<file path="config.mk">
export PLATFORM = ihp-sg13g2
export DESIGN_NAME = count_capture_fifo
export DESIGN_NICKNAME = d
export VERILOG_FILES = /design/src/rtl/count_capture_pkg.sv /design/src/rtl/count_fifo.sv /design/src/rtl/count_capture_fifo.sv
export SDC_FILE = /design/constraint.sdc
export NUM_CORES = 1
export LEC_CHECK = 0
export BUFFER_PORTS_ARGS = -buffer_cell sg13g2_buf_2
export CAP_MARGIN = 15
export CORE_MARGIN = 20
export CORE_UTILIZATION = 50
export CTS_BUF_LIST = sg13g2_buf_8 sg13g2_buf_16
export DETAILED_ROUTE_END_ITERATION = 8
export HOLD_SLACK_MARGIN = 0.1
export PLACE_DENSITY = 0.76
export SLEW_MARGIN = 20
export SYNTH_ARGS = -nofsm -noshare
export SYNTH_HDL_FRONTEND = slang
export SYNTH_HIERARCHICAL = 1
export SYNTH_SLANG_ARGS = --single-unit
export TNS_END_PERCENT = 10
</file>
<file path="constraint.sdc">
create_clock -name clk -period 3.8 [get_ports clk]
set_clock_uncertainty 0.1 [all_clocks]
set_input_delay 0.38 -clock clk [delete_from_list [all_inputs] [get_ports clk]]
set_output_delay 0.38 -clock clk [all_outputs]
set_load 0.01 [all_outputs]
</file>
<file path="src/rtl/count_capture_pkg.sv">
// Shared widths and the capture entry layout for the count capture FIFO.
package count_capture_pkg;
   localparam int WIDTH_DEF  = 32;
   localparam int DROP_CNT_W = 16;

   typedef struct packed {
      logic [WIDTH_DEF-1:0] stamp;
      logic [WIDTH_DEF-1:0] delta;
   } cap_entry_t;
endpackage

</file>
<file path="src/rtl/count_fifo.sv">
// Generic synchronous FIFO with exact occupancy count and a registered head entry.
module count_fifo #(
   parameter int W     = 64,
   parameter int DEPTH = 8
) (
   input  logic                   clk,
   input  logic                   rst,
   input  logic                   push,
   input  logic [W-1:0]           din,
   input  logic                   pop,
   output logic [W-1:0]           head,
   output logic                   full,
   output logic                   empty,
   output logic [$clog2(DEPTH):0] level
);
   localparam int AW = $clog2(DEPTH);
   localparam logic [AW:0] FULL_LVL = (AW+1)'(DEPTH);
   localparam logic [AW:0] ONE_LVL  = (AW+1)'(1);

   logic [W-1:0]  mem [DEPTH];
   logic [AW-1:0] rd_ptr;
   logic [AW-1:0] wr_ptr;
   logic [AW-1:0] rd_inc;
   logic [AW:0]   cnt;
   logic          do_push;
   logic          do_pop;

   assign full   = (cnt == FULL_LVL);
   assign empty  = (cnt == '0);
   assign level  = cnt;
   assign rd_inc = rd_ptr + AW'(1);

   // Push into a full FIFO is legal only when the head leaves on the same edge.
   always_comb begin
      do_pop  = pop && !empty;
      do_push = push && (!full || do_pop);
   end

   // Storage array; no reset needed since occupancy gates every read.
   always_ff @(posedge clk) begin
      if (do_push) begin
         mem[wr_ptr] <= din;
      end
   end

   // Pointers, occupancy and the registered head entry.
   always_ff @(posedge clk or posedge rst) begin
      if (rst) begin
         rd_ptr <= '0;
         wr_ptr <= '0;
         cnt    <= '0;
         head   <= '0;
      end else begin
         if (do_push) begin
            wr_ptr <= wr_ptr + AW'(1);
         end
         if (do_pop) begin
            rd_ptr <= rd_inc;
         end
         case ({do_push, do_pop})
            2'b10:   cnt <= cnt + ONE_LVL;
            2'b01:   cnt <= cnt - ONE_LVL;
            default: cnt <= cnt;
         endcase
         // Head follows the next entry; when the queue drains it keeps the last value.
         if (do_pop) begin
            if (cnt == ONE_LVL) begin
               if (do_push) begin
                  head <= din;
               end
            end else begin
               head <= mem[rd_inc];
            end
         end else if (do_push && empty) begin
            head <= din;
         end
      end
   end
endmodule

</file>
<file path="src/rtl/count_capture_fifo.sv">
// Timestamps trigger events with the upstream count, computes the inter-event
// interval and queues {stamp, delta} pairs; counts events lost to a full queue.
module count_capture_fifo
   import count_capture_pkg::*;
#(
   parameter int WIDTH     = WIDTH_DEF,
   parameter int DEPTH     = 8,
   parameter int EDGE_MODE = 1
) (
   input  logic                   clk,
   input  logic                   rst,
   input  logic [WIDTH-1:0]       count,
   input  logic                   trig,
   input  logic                   clr_ovf,
   input  logic                   out_ready,
   output logic                   out_valid,
   output logic [WIDTH-1:0]       out_stamp,
   output logic [WIDTH-1:0]       out_delta,
   output logic [$clog2(DEPTH):0] level,
   output logic                   overflow,
   output logic [DROP_CNT_W-1:0]  drop_cnt
);
   localparam logic [DROP_CNT_W-1:0] DROP_MAX = {DROP_CNT_W{1'b1}};

   logic               trig_q;
   logic               first;
   logic [WIDTH-1:0]   last_stamp;
   logic               cap_event;
   logic               pop;
   logic               accept;
   logic               drop;
   logic               fifo_full;
   logic               fifo_empty;
   logic [WIDTH-1:0]   delta;
   logic [2*WIDTH-1:0] head;

   // Event qualification and accept/drop decision against current occupancy.
   always_comb begin
      if (EDGE_MODE != 0) begin
         cap_event = trig && !trig_q;
      end else begin
         cap_event = trig;
      end
      pop    = out_valid && out_ready;
      accept = cap_event && (!fifo_full || pop);
      drop   = cap_event && fifo_full && !pop;
      if (first) begin
         delta = '0;
      end else begin
         delta = count - last_stamp;
      end
   end

   count_fifo #(
      .W     (2*WIDTH),
      .DEPTH (DEPTH)
   ) u_fifo (
      .clk   (clk),
      .rst   (rst),
      .push  (accept),
      .din   ({count, delta}),
      .pop   (pop),
      .head  (head),
      .full  (fifo_full),
      .empty (fifo_empty),
      .level (level)
   );

   assign out_valid = !fifo_empty;
   assign out_stamp = head[2*WIDTH-1:WIDTH];
   assign out_delta = head[WIDTH-1:0];

   // Interval reference only advances on accepted events, so drops widen the next delta.
   always_ff @(posedge clk or posedge rst) begin
      if (rst) begin
         trig_q     <= 1'b0;
         first      <= 1'b1;
         last_stamp <= '0;
      end else begin
         trig_q <= trig;
         if (accept) begin
            last_stamp <= count;
            first      <= 1'b0;
         end
      end
   end

   // Drop accounting; a drop in the clear cycle takes priority over the clear.
   always_ff @(posedge clk or posedge rst) begin
      if (rst) begin
         overflow <= 1'b0;
         drop_cnt <= '0;
      end else if (drop) begin
         overflow <= 1'b1;
         if (clr_ovf) begin
            drop_cnt <= DROP_CNT_W'(1);
         end else if (drop_cnt != DROP_MAX) begin
            drop_cnt <= drop_cnt + DROP_CNT_W'(1);
         end
      end else if (clr_ovf) begin
         overflow <= 1'b0;
         drop_cnt <= '0;
      end
   end
endmodule

</file>
Word-level counts from Yosys, hierarchy flattened
Memories as Yosys holds them, arrays and structs flattened. Index checks and enable logic that the tools add are counted. Widths: inputs -> output; s select.

Register bits: 125. Bits of input ports: 37. Memory bits (writable): 512. Output and inout bits: 86. Word-level logic and storage cells: 57. Memories kept: 1.

Memory list: u_fifo.mem (words 8, width 64, rd ports 1, clocked after memory_dff 0, wr ports 1, line count_fifo.sv:20) `logic [W-1:0] mem [DEPTH];`.

Mux-type cells: 14. Reductions and logical operators: 21. Add/sub/neg operators: 6. Eq/ne operators: 6.

Operators with widths (number): $mux 64 (4); $mux 16 (4); $mux 32 (1); $sub 32x32->32 (1); $add 16x1->16 const B (1); $ne 16x16->1 const B (1); $logic_and 1x1->1 (8); $pmux 4 s2 (1); $reduce_bool 2->1 (4); $add 3x1->3 const B (2); $add 4x1->4 const B (1); $eq 4x1->1 const B (1); $eq 4x4->1 const B (1); $logic_not 1->1 (4); $logic_not 4->1 (1); $mux 1 (4); $reduce_and 2->1 (2); $sub 4x1->4 const B (1); $ne 3x2->1 const B (1); $eq 2x1->1 const B (1); $eq 2x2->1 const B (1); $logic_or 1x1->1 (2).

Longest topological paths before layout
Gate-level depths: netlist of the first run.

Depth in word-level cells: 9. Mapped depth: 16. Mapped depth without buffers: 14.

Modules after synthesis
The synthesis of the first run kept the hierarchy.

Modules (own cells, without submodules): count_fifo (cells an instance 1946, area an instance 52102.3 µm², seq. area each 28707.4 µm², times used 1); count_capture_fifo (cells an instance 524, area an instance 7168.5 µm², seq. area each 2498.4 µm², times used 1).

Worst setup path after synthesis of the first run
OpenSTA, ideal clock, no wires.

Path kind: input to register. Start point: in count[0]. End point: reg u_fifo.head[30]. Slack: 1.443 ns. Data arrival time: 2.130 ns. Path buffers: 1. Required time: 3.574 ns. Stages on the path: 14. Library setup time: 0.126 ns. Cells stage by stage: nor2b_2 -> a221oi_1 -> o21ai_1 -> a21o_1 -> a21o_2 -> a21oi_2 -> nor4_1 -> nor4_2 -> mux2_1 -> or4_1 -> buf_1 -> o21ai_1 -> mux2_1 -> o21ai_1.

Word-level cells in the longest chain between the ends: 5. Elaborated cells on any way between the ends: 6. Classes of those cells: add/sub: 1; mux: 5.

RTL lines: start: declaration (line count_capture_fifo.sv:12) `input logic [WIDTH-1:0] count,`; $sub 32x32->32 * (line count_capture_fifo.sv:50) `delta = count - last_stamp;`; $mux 32 * (line count_capture_fifo.sv:47) `if (first) begin`; net delta[30] (line count_capture_fifo.sv:34) `logic [WIDTH-1:0] delta;`; $mux 64 (line count_fifo.sv:68) `if (do_push) begin`; $mux 64 (line count_fifo.sv:67) `if (cnt == ONE_LVL) begin`; $mux 64 * (line count_fifo.sv:66) `if (do_pop) begin`; end signal: assignment (line count_fifo.sv:69) `head <= din;`; end signal: assignment (line count_fifo.sv:72) `head <= mem[rd_inc];`; end signal: assignment (line count_fifo.sv:75) `head <= din;`; end: declaration (line count_fifo.sv:11) `output logic [W-1:0] head,`.

The timed path passes the listed nets; every way through them passes the cells marked *. The select of a mux whose other input is x is not followed. A chain may end at the register's enable or synchronous reset.

Final worst setup path of the first run
Start point: in count[8]. End point: mem u_fifo.mem[6][28].

Word-level cells in the longest chain between the ends: 2.

RTL lines (line): $sub 32x32->32 (count_capture_fifo.sv:50); $mux 32 (count_capture_fifo.sv:47); net delta[28] (count_capture_fifo.sv:34); end: declaration (count_fifo.sv:20).

The timed path passes the listed nets, and every way through them passes these cells.

==> results of run 1 <==
[power groups by stage]
| stage | Sequential (W) | Combinational (W) | Clock, W |
|---|---|---|---|
| after floorplan | 0.0140 | 0.00654 | 0 |
| after global placement | 0.0143 | 0.00772 | 0 |
| after detailed placement | 0.0145 | 0.00790 | 0 |
| after CTS | 0.0144 | 0.00799 | 0.00573 |
| after global routing | 0.0146 | 0.00861 | 0.00598 |
| final | 0.0144 | 0.00797 | 0.00571 |
[worst max-delay path, stage by stage]
cell           delay, ns
dlygate4sd3_1       0.34
buf_2               0.13
buf_1               0.19
inv_1               0.10
a221oi_1            0.18
nor4_1              0.08
nor4_1              0.26
nor4_2              0.13
a21oi_2             0.13
o21ai_1             0.12
a22oi_1             0.23
a21oi_1             0.15
xnor2_1             0.12
nor2_1              0.16
buf_1               0.21
mux2_1              0.14
[how the worst max path moves through the flow]
stage	start	endpoint	slack, ns	depth (start not counted)
after floorplan	count[0]	u_fifo/head[30]$_DFFE_PP0P_	1.44	14
after global placement	count[0]	u_fifo/mem[2][12]$_DFFE_PP_	1.0	14
after detailed placement	count[8]	u_fifo/mem[3][28]$_DFFE_PP_	0.91	15
after CTS	trig	u_fifo/mem[3][60]$_DFFE_PP_	1.05	9
after global routing	count[7]	u_fifo/mem[5][28]$_DFFE_PP_	0.70	16
final	count[8]	u_fifo/mem[6][28]$_DFFE_PP_	0.85	16
[layout make-up]
class / instances / share of cell area
Sequential cell: 637 / 0.467
Multi-Input combinational cell: 1377 / 0.339
Clock buffer: 98 / 0.0662
Tie cell: 512 / 0.0556
Timing Repair Buffer: 434 / 0.0539
Inverter: 232 / 0.0191
[per-stage QoR]
| step | utilization | cell area (um2) |
|---|---|---|
| 3_5_place_dp | 0.531 | 62100 |
| 6_report | 0.572 | 66900 |
| 2_1_floorplan | - | 63000 |
| 4_1_cts | 0.569 | 66600 |
| 3_3_place_gp | 0.531 | 62100 |
| 5_1_grt | 0.572 | 66900 |
[state kept, by name, indices dropped and copies added (netlist names)]
name           flops
drop_cnt          16
first              1
last_stamp        32
overflow           1
trig_q             1
u_fifo/head       64
u_fifo/level       4
u_fifo/mem       512
u_fifo/rd_ptr      3
u_fifo/wr_ptr      3
[cells in the mapped netlist (2+ instances only)]
| cell type | count | share of area |
|---|---|---|
| nor4_1 | 9 | 0.0017 |
| or2_1 | 13 | 0.0020 |
| dfrbpq_1 | 637 | 0.53 |
| a22oi_1 | 5 | 0.00092 |
| nor3_2 | 2 | 0.00055 |
| and4_1 | 2 | 0.00049 |
| inv_1 | 231 | 0.021 |
| nand3b_1 | 4 | 0.00086 |
| nand3_1 | 23 | 0.0035 |
| a221oi_1 | 11 | 0.0027 |
| and2_1 | 17 | 0.0026 |
| a21oi_2 | 7 | 0.0017 |
| and3_1 | 6 | 0.0013 |
| or3_1 | 6 | 0.0013 |
| buf_4 | 20 | 0.0049 |
| xnor2_1 | 41 | 0.010 |
| buf_16 | 52 | 0.040 |
| or4_1 | 2 | 0.00049 |
| nand4_1 | 14 | 0.0026 |
| nor2_1 | 74 | 0.0091 |
| o21ai_1 | 171 | 0.026 |
| mux2_1 | 670 | 0.21 |
| buf_2 | 32 | 0.0049 |
| mux4_1 | 125 | 0.080 |
| nor4_2 | 2 | 0.00073 |
| a21o_1 | 5 | 0.0011 |
| a21oi_1 | 33 | 0.0051 |
| xor2_1 | 22 | 0.0054 |
| nor2b_1 | 27 | 0.0041 |
| buf_1 | 98 | 0.012 |
| nand2b_1 | 23 | 0.0035 |
| nand2_1 | 44 | 0.0054 |
| nor3_1 | 15 | 0.0023 |
| buf_8 | 21 | 0.0084 |
[what timing repair did]
action / in CTS / in global routing
hold buffers: 2 / 19
gates resized for setup: 0 / 0
endpoints found under the hold margin: 3 / 40
[cell families (layout without fill, tap and decap cells)]
logic type                Yosys count  in the layout  synth area share
buffers and inverters             455            764            0.0915
AOI/OAI and AO/OA                 233            233            0.0379
other                               1            512          0.000122
DFF                               637            637             0.526
xor gates and xnor gates           63             63            0.0154
muxes                             795            795             0.285
and+or+nand+nor                   286            286            0.0432
[per-layer routing]
metal / global-route usage / part of all wire / up-vias
Metal1: - / - / 10400
Metal3: 0.158 / 0.44 / 420
Metal5: 0 / 0 / -
Metal4: 0.00184 / 0.025 / 0
Metal2: 0.245 / 0.53 / 9602
==> metrics.md, run 1 <==
| Metric | Value |
|---|---|
| Outcome | `finished with violations` |
| Failing checks | `fanout limit` |
| Final hold viol count | `0` |
| Worst min-delay path startpoint | `count[3]` |
| Max-fanout violation count | `1` |
| Sequential Power Share | `0.513` |
| Worst hold slack | `0.188 ns` |
| Max clock buf depth | `3` |
| FMAX | `339 MHz` |
| Commonest non-fill, non-tap cell in the layout | `mux2_1` |
| Req. time, crit path | `3.91 ns` |
| Syn avg cell area | `24.0 um2` |
| CTS tree | `built` |
| FF+latch count, synth | `637` |
| Hold Path Class | `in2reg` |
| Power per cell area | `420 nW/um2` |
| Routed wire length | `113000 um` |
| Synth Instances | `2470` |
| Final Critical Period | `2.95 ns` |
| Row count | `90` |
| CP Capture Type | `register` |
| Vias in the first global route | `21800` |
| Endpoints failing setup | `0` |
| DRT Pass-1 Iters | `5` |
| Die H | `384 um` |
| Reg2Reg Capture Point | `u_fifo/mem[2][13]$_DFFE_PP_` |
| Setup TNS | `0 ns` |
| Io pins | `123` |
| Slew @ Worst Pin | `0.804 ns` |
| Share of layout cells above drive strength 1 | `0.0754` |
| Critical path peak fanout | `8` |
| Register area share after synthesis | `0.526` |
| Metal4 routed WL | `2860 um` |
| GP Congestion | `0.508` |
| Worst Reg-to-Reg Cells | `12` |
| WL Metal2 | `60300 um` |
| CTS root buffer | `buf_16` |
| Setup ws final | `0.853 ns` |
| Yosys cell types | `40` |
| Area growth, synth to finish | `12.8%` |
| Tap cell count | `0` |
| Pins Over Slew Limit | `0` |
| CTS H-tree lvls | `4` |
| Multi-input logic area | `22600 um2` |
| Most frequent cells in the layout | `mux2_1, dfrbpq_1, tiehi, buf_1, inv_1` |
| Worst slack, placed | `0.911 ns` |
| Post-DP HPWL | `85100 um` |
| Crit path DAT | `3.05 ns` |
| First-pass GRT wire length | `171000 um` |
| Comb pwr share | `0.284` |
| Clock Power Share | `0.203` |
| Overall Global Routing Usage | `0.0989` |
| GRT overflow | `0` |
| Ant diodes | `0` |
| Worst Hold Path EP | `last_stamp[3]$_DFFE_PP0P_` |
| CTS Sinks | `637` |
| Pin count of the biggest net entering global routing | `17` |
| Core area | `117000 um2` |
| Antenna Nets Post-Route | `0` |
| P_sw | `0.00649 W` |
| Netlist Area Pre-Place | `59300 um2` |
| Flop2flop setup slack | `1.05 ns` |
| Mean routed wirelength per cell | `34.3 um` |
| Total power | `0.0281 W` |
| Critical R2R Launch | `u_fifo/level[1]$_DFFE_PP0P_` |
| Startpoint Class | `primary input` |
| Post-synth top flop | `dfrbpq_1` |
| Sw Ratio | `0.231` |
| Initial core utilization | `0.507` |
| Synth warnings | `4` |
| Initial DRC count | `1142` |
| Via count | `20400` |
| Period utilisation layout | `0.775` |
| Die width | `384 um` |
| FF+latch area | `31200 um2` |
| Leakage Power | `3630 nW` |
| Clk slew on worst S/H paths | `0.02 ns` |
| Unrepaired setup endpoints after global routing | `no` |
| Metal3 Routed Length | `49700 um` |
| Fin nets | `3328` |
| Setup Buffers After CTS | `0` |
| Vias per std cell | `6.20` |
| Initial antenna violation count | `0` |
| Critical path class | `in2reg` |
| Die area | `148000 um2` |
| Slew HR | `0.679` |
| Max-Cap Viols | `0` |
| Fill cells | `5688` |
| WHS Path Cells | `3` |
| VDD IR max | `12.4 mV` |
| Internal power | `0.0216 W` |
| Final non-filler cell total | `3290` |
| IO buf count | `122` |
| DP Cell Count | `3171` |
| TritonCTS Buffers | `97` |
| DRC viols | `0` |
| Clock latency on the worst-skew pair | `0.36 ns` |
Power figures use the tool's default switching activity.
==> run 2, diff against run 1 <==
==> constraint.sdc (replaced) <==
create_clock -name clk -period 3.1 [get_ports clk]
set_clock_uncertainty 0.1 [all_clocks]
set_input_delay 0.31 -clock clk [delete_from_list [all_inputs] [get_ports clk]]
set_output_delay 0.31 -clock clk [all_outputs]
set_load 0.01 [all_outputs]
==> metrics.md, run 2 (same netlist as run 1, synthesis figures left out) <==
| Metric | Value |
|---|---|
| Outcome | `finished with violations` |
| Failing checks | `fanout limit` |
| Commonest non-fill, non-tap cell in the layout | `mux2_1` |
| Reg2Reg Capture Point | `u_fifo/mem[0][59]$_DFFE_PP_` |
| Worst slack, placed | `0.343 ns (-0.568 ns)` |
| CP bufs+invs | `3 (-2)` |
| CTS H-tree lvls | `4 (unchanged)` |
| Initial DRC count | `1117 (-2.2%)` |
| Overall Global Routing Usage | `0.0988 (-0.000133)` |
| Worst Reg-to-Reg Cells | `9 (-3)` |
| CP max-delay cell | `dlygate4sd3_1` |
| Clk slew on worst S/H paths | `0.02 ns (about the same)` |
| Final Critical Period | `2.85 ns` |
| Final hold viol count | `0 (unchanged)` |
| Initial antenna violation count | `0 (unchanged)` |
| Core area | `117000 um2 (unchanged)` |
| Routed wire length | `113000 um (+0.61%)` |
| Slew HR | `0.598 (-0.0810)` |
| Final Cell Area | `66900 um2 (about the same)` |
| VDD IR max | `11.2 mV (-9.3%)` |
| Area growth, synth to finish | `12.8% (about the same)` |
| Tap cell count | `0 (unchanged)` |
| Io pins | `123 (unchanged)` |
| Ant diodes | `0 (unchanged)` |
| Row count | `90 (unchanged)` |
| Sw Ratio | `0.231 (-0.000401)` |
| CP top delay family | `compound AO/OA/AOI/OAI gates` |
| Most common cell on crit path | `o21ai_1` |
| Max reg flops | `512 (unchanged)` |
| TritonCTS Buffers | `97 (unchanged)` |
| CTS tree | `built` |
| Hold Path Class | `in2reg` |
| Antenna Nets Post-Route | `0 (unchanged)` |
| CP Capture Type | `register` |
| Startpoint Class | `primary input` |
| Die width | `384 um (unchanged)` |
| Pin count of the biggest net entering global routing | `17 (unchanged)` |
| Dpl cell area | `62200 um2 (+0.24%)` |
| Mean routed wirelength per cell | `34.4 um (+0.28%)` |
| Max clock buf depth | `3 (unchanged)` |
| CP peak stage delay | `0.37 ns (+0.03 ns)` |
| Vias per std cell | `6.22 (+0.35%)` |
| CP Capture Point | `u_fifo/mem[0][16]$_DFFE_PP_` |
| Slew @ Worst Pin | `1.01 ns (+0.203 ns)` |
| Cell Chain, Critical Path | `dlygate4sd3_1 > buf_2 > nand2b_2 > a221oi_1 > o21ai_1 > a21o_1 > a21oi_1 > o21ai_1 > a221oi_1 > o21ai_1 > a21oi_1 > xnor2_1 > nor2_1 > buf_1 > mux2_1` |
| CTS root buffer | `buf_16` |
| Clock Power Share | `0.203 (about the same)` |
| Top Registers | `u_fifo/mem: 512 flops, u_fifo/head: 64 flops, last_stamp: 32 flops` |
| Sequential Power Share | `0.513 (about the same)` |
| Comb pwr share | `0.284 (about the same)` |
| Critical path peak fanout | `8 (unchanged)` |
| GP Congestion | `0.506 (-0.39%)` |
| Clock latency on the worst-skew pair | `0.34 ns (-0.02 ns)` |
| CTS Sinks | `637 (unchanged)` |
| Critical path class | `in2reg` |
| IO buf count | `122 (unchanged)` |
| Setup ws final | `0.245 ns (-0.608 ns)` |
| FMAX | `350 MHz` |
| Leakage Power | `3620 nW (-0.25%)` |
| Initial core utilization | `0.507 (unchanged)` |
| DRC viols | `0 (unchanged)` |
| DRT Pass-1 Iters | `7 (+2)` |
| Fin nets | `3339 (+0.33%)` |
| Period utilisation layout | `0.921` |
| P_sw | `0.00794 W (+22%)` |
| Most frequent cells in the layout | `mux2_1, dfrbpq_1, tiehi, buf_1, inv_1` |
| Die area | `148000 um2 (unchanged)` |
| Via count | `20500 (+0.69%)` |
| Reg with most FFs | `u_fifo/mem` |
| GRT overflow | `0 (unchanged)` |
| Crit path DAT | `2.97 ns (-0.08 ns)` |
| Share of layout cells above drive strength 1 | `0.0757 (+0.000355)` |
| Vias in the first global route | `22000 (+0.58%)` |
| Critical R2R Launch | `u_fifo/level[0]$_DFFE_PP0P_` |
| Setup TNS | `0 ns (unchanged)` |
| Fin util | `0.572 (about the same)` |
| Post-DP HPWL | `85800 um (+0.93%)` |
| Max-Cap Viols | `0 (unchanged)` |
| CP Launch Point | `count[1]` |
| Max-fanout violation count | `1 (unchanged)` |
| Flop2flop setup slack | `0.43 ns (-0.62 ns)` |
| Internal power | `0.0265 W (+23%)` |
| Crit path depth | `15 (-1)` |
| Die H | `384 um (unchanged)` |
| Power per cell area | `514 nW/um2 (+22%)` |
| Unrepaired setup endpoints after global routing | `no` |
| Pins Over Slew Limit | `0 (unchanged)` |
| First-pass GRT wire length | `170000 um (about the same)` |
| Endpoints failing setup | `0 (unchanged)` |
| Req. time, crit path | `3.22 ns (-0.69 ns)` |
run 2: cell types whose count changed in the layout (fill, tap and decap cells not counted), sizes merged:
| cell | before | now |
|---|---|---|
| buf | 511 | 530 |
| dlygate4sd3 | 21 | 13 |
run 2: worst min-delay path by stage:
stage | from | to | slack (ns) | cells past startpoint
4_1_cts | count[30] | last_stamp[30]$_DFFE_PP0P_ | 0.10 | 3
2_1_floorplan | overflow$_DFFE_PP0P_ | overflow$_DFFE_PP0P_ | 0.19 | 2
6_report | count[16] | u_fifo/mem[2][48]$_DFFE_PP_ | 0.14 | 2
3_5_place_dp | u_fifo/mem[1][20]$_DFFE_PP_ | u_fifo/mem[1][20]$_DFFE_PP_ | 0.21 | 1
3_3_place_gp | overflow$_DFFE_PP0P_ | overflow$_DFFE_PP0P_ | 0.19 | 2
5_1_grt | count[15] | u_fifo/mem[3][47]$_DFFE_PP_ | 0.10 | 2
run 2: cell type report:
class                   instances  area (um2)
clock buffers                  98        4420
fillers                      5713       50000
inverters                     232        1280
multi-input cells            1377       22600
flip-flops and latches        637       31200
tie cells                     512        3720
repair buffers                445        3630
run 2: through the flow:
| stage | power, W | instances | hold slack, ns |
|---|---|---|---|
| global placement | 0.0270 | 3190 | 0.192 |
| CTS | 0.0345 | 3299 | 0.102 |
| floorplan | 0.0252 | 2981 | 0.194 |
| detailed placement | 0.0274 | 3190 | 0.209 |
| finish | 0.0344 | 3301 | 0.144 |
| global route | 0.0357 | 3301 | 0.102 |
run 2: layer usage:
layer / wire length [um] / GRT usage / vias to the layer above
Metal5: 0 / 0 / -
Metal4: 2960 / 0.00252 / 0
Metal3: 49400 / 0.156 / 425
Metal2: 61100 / 0.245 / 9703
Metal1: - / - / 10400
run 2: power by group through the flow:
stage	logic, W	clock network [W]	registers (W)
4_1_cts	0.00979	0.00701	0.0177
6_report	0.00976	0.00697	0.0177
5_1_grt	0.0105	0.00729	0.0179
2_1_floorplan	0.00802	0	0.0172
3_3_place_gp	0.00945	0	0.0176
3_5_place_dp	0.00968	0	0.0177
run 2: repair_timing:
item,CTS,global route
setup buffers,0,0
hold buffers,11,2
resized for setup,0,0
hold endpoints to repair,18,2
==> run 3, diff against run 2 <==
--- a/config.mk
+++ b/config.mk
@@ -5,6 +5,7 @@
 export SDC_FILE = /design/constraint.sdc
 export NUM_CORES = 1
 export LEC_CHECK = 0
+export ABC_AREA = 1
 export BUFFER_PORTS_ARGS = -buffer_cell sg13g2_buf_2
 export CAP_MARGIN = 15
 export CORE_MARGIN = 20
@@ -12,7 +13,7 @@
 export CTS_BUF_LIST = sg13g2_buf_8 sg13g2_buf_16
 export DETAILED_ROUTE_END_ITERATION = 8
 export HOLD_SLACK_MARGIN = 0.1
-export PLACE_DENSITY = 0.76
+export PLACE_DENSITY = 0.75
 export SLEW_MARGIN = 20
 export SYNTH_ARGS = -nofsm -noshare
 export SYNTH_HDL_FRONTEND = slang
==> metrics.md, run 3 <==
| Metric | Value |
|---|---|
| CP max-delay cell | `dlygate4sd3_1` |
| Initial antenna violation count | `0 (unchanged)` |
| Pin count of the biggest net entering global routing | `17 (unchanged)` |
| Via count | `29600 (+44%)` |
| Complex-gate fraction of the synthesized area | `0.0430 (+0.00513)` |
| Top Registers | `u_fifo/mem: 512 flops, u_fifo/head: 64 flops, last_stamp: 32 flops` |
| Most frequent cells in the layout | `nand2_1, dfrbpq_1, nand2_2, tiehi, buf_1` |
| CTS Sinks | `637 (unchanged)` |
| DRT Pass-1 Iters | `5 (-2)` |
| Post-synthesis xor/xnor area fraction | `0.00417 (-0.0113)` |
| Netlist Area Pre-Place | `66100 um2 (+11%)` |
| Max-fanout violation count | `1 (unchanged)` |
| Row count | `95 (+5.6%)` |
| Max reg flops | `512 (unchanged)` |
| Final hold viol count | `0 (unchanged)` |
| Ant diodes | `0 (unchanged)` |
| Synth warnings | `4 (unchanged)` |
| Final Critical Period | `2.95 ns (+0.0960 ns)` |
| Post-DP HPWL | `108000 um (+26%)` |
| Metal3 Routed Length | `65900 um (+33%)` |
| Setup ws final | `0.149 ns (-0.0960 ns)` |
| Initial core utilization | `0.506 (-0.000533)` |
| Most common cell in the netlist | `nand2_1` |
| Commonest cells in the netlist | `nand2_1, dfrbpq_1, nand2_2, nand3_1, nor2_1` |
| Yosys cell types | `35 (-13%)` |
| Failing checks | `fanout limit` |
| First-pass GRT wire length | `213000 um (+25%)` |
| Req. time, crit path | `3.21 ns (about the same)` |
| Synth Instances | `4345 (+76%)` |
| VDD IR max | `26.3 mV (+130%)` |
| Yosys top cell by area | `dfrbpq_1` |
| Max clock buf depth | `3 (unchanged)` |
| CTS tree | `built` |
| Area growth, synth to finish | `9.75%` |
| Vias in the first global route | `29400 (+34%)` |
| CTS H-tree lvls | `4 (unchanged)` |
| TritonCTS Buffers | `97 (unchanged)` |
| Outcome | `finished with violations` |
| Simple-gate share of the synthesized area | `0.361 (+0.318)` |
| Clk slew on worst S/H paths | `0.03 ns (about the same)` |
| Hold Path Class | `in2reg` |
| Critical path class | `in2reg` |
| FF+latch count, synth | `637 (unchanged)` |
| Worst slack, placed | `-0.0126 ns (-0.355 ns)` |
| Endpoints failing setup | `0 (unchanged)` |
| Synth top area cells | `dfrbpq_1, nand2_1, nand2_2` |
| Period utilisation layout | `0.952 (+0.0310)` |
| Synth top area share | `0.472 (-0.0542)` |
| Slew HR | `0.729 (+0.131)` |
| CP Capture Type | `register` |
| CTS root buffer | `buf_16` |
| GP Congestion | `0.510 (+0.81%)` |
| Routed wire length | `141000 um (+25%)` |
| DRC viols | `0 (unchanged)` |
| CP peak stage delay | `0.34 ns (-0.03 ns)` |
| Die H | `404 um (+5.0%)` |
| Max-Cap Viols | `0 (unchanged)` |
| Fin nets | `5288 (+58%)` |
| Power per cell area | `474 nW/um2 (-7.8%)` |
| Crit path DAT | `3.06 ns (+0.09 ns)` |
| Fin util | `0.556 (-0.0163)` |
| Startpoint Class | `primary input` |
| Commonest non-fill, non-tap cell in the layout | `nand2_1` |
| Post-synth top flop | `dfrbpq_1` |
| IO buf count | `122 (unchanged)` |
| Most common cell on crit path | `nand2_2` |
| Clock latency on the worst-skew pair | `0.34 ns (about the same)` |
| Pins Over Slew Limit | `0 (unchanged)` |
| Syn avg cell area | `15.2 um2 (-37%)` |
| Leakage Power | `4010 nW (+11%)` |
| Post-synthesis mux area share | `0.000275 (-0.285)` |
| Reg with most FFs | `u_fifo/mem` |
| Io pins | `123 (unchanged)` |
| Antenna Nets Post-Route | `0 (unchanged)` |
| Main combinational cell family by area after synthesis | `simple AND/OR/NAND/NOR gates` |
| Slew @ Worst Pin | `0.679 ns (-0.329 ns)` |
| GRT overflow | `0 (unchanged)` |
| Tap cell count | `0 (unchanged)` |
| Die width | `404 um (+5.0%)` |
| WL Metal2 | `69200 um (+13%)` |
| Initial DRC count | `1657 (+48%)` |
| Register area share after synthesis | `0.472 (-0.0542)` |
| Share of layout cells above drive strength 1 | `0.163 (+0.0877)` |
| Mean routed wirelength per cell | `26.9 um (-22%)` |
| Metal4 routed WL | `6090 um (+110%)` |
| Vias per std cell | `5.63 (-9.4%)` |
| Core area | `130000 um2 (+12%)` |
| Critical path peak fanout | `5 (-3)` |
| Overall Global Routing Usage | `0.111 (+0.0121)` |
| Die area | `163000 um2 (+10%)` |
| FMAX | `339 MHz (-3.3%)` |
## run 3: cell count changes after synthesis, sizes merged, moves of 59 or more
| cell | delta |
|---|---|
| nand2 | +2010 |
| mux2 | -669 |
| nand3 | +313 |
| nor2 | +219 |
| a21oi | +134 |
| mux4 | -125 |
| buf | +116 |
| nor3 | +59 |
## run 3: final timing paths
kind,startpoint,endpoint,slack (ns),cells after the start
max,count[3],u_fifo/mem[7][31]$_DFFE_PP_,0.15,36
min,count[11],last_stamp[11]$_DFFE_PP0P_,0.17,3
max reg2reg,last_stamp[1]$_DFFE_PP0P_,u_fifo/mem[7][31]$_DFFE_PP_,0.21,38
min reg2reg,u_fifo/mem[7][53]$_DFFE_PP_,u_fifo/mem[7][53]$_DFFE_PP_,0.18,2
max in group asynchronous,rst,u_fifo/head[13]$_DFFE_PP0P_,1.82,5
min in group asynchronous,rst,drop_cnt[2]$_DFFE_PP0P_,0.19,2
## run 3: area by class of cell
cell class                 count  area [um2]
clock buffer                  98        4420
fill                        7285       58000
inverter                     174        1010
multi-input combinational   3194       27000
sequential                   637       31200
tie                          512        3720
timing repair buffer         635        5160
## run 3: critical path: cells and delay by family
kind | cells | cell delay (ns)
compound gates | 1 | 0.08
buf+inv | 4 | 0.58
simple gates | 31 | 2.07
## run 3: timing repair
action	in CTS	in global routing
endpoints found under the setup margin	0	25
hold buffers	23	0
setup buffers	0	7
endpoints found under the hold margin	28	0
gates resized for setup	0	10
## run 3: layer usage
| metal | GRT usage | part of all wire |
|---|---|---|
| Metal2 | 0.259 | 0.49 |
| Metal3 | 0.188 | 0.47 |
| Metal4 | 0.00233 | 0.043 |
| Metal5 | 0 | 0.0013 |
## run 3: cell families (layout without fill, tap and decap cells)
logic type	count (synthesis)	in the layout
AND/OR/NAND/NOR	2864	2864
flip-flops	637	637
buffers and inverters	513	907
AO/OA/AOI/OAI	310	310
XOR/XNOR	19	19
other	1	512
multiplexers	1	1
## run 3: where the power goes
group          switching (W)  internal [W]
Clock                0.00246       0.00457
Combinational        0.00620       0.00358
Sequential           0.00141        0.0162
## run 3: stage by stage
stage	area (um2)	instances	total power (W)	setup TNS (ns)	hold slack, ns
2_1_floorplan	69800	4856	0.0247	0	0.166
3_3_place_gp	67600	5122	0.0269	0	0.178
3_5_place_dp	67600	5122	0.0272	-0.0127	0.181
4_1_cts	72400	5243	0.0343	0	0.110
5_1_grt	72500	5250	0.0361	-0.0831	0.125
6_report	72500	5250	0.0344	0	0.173
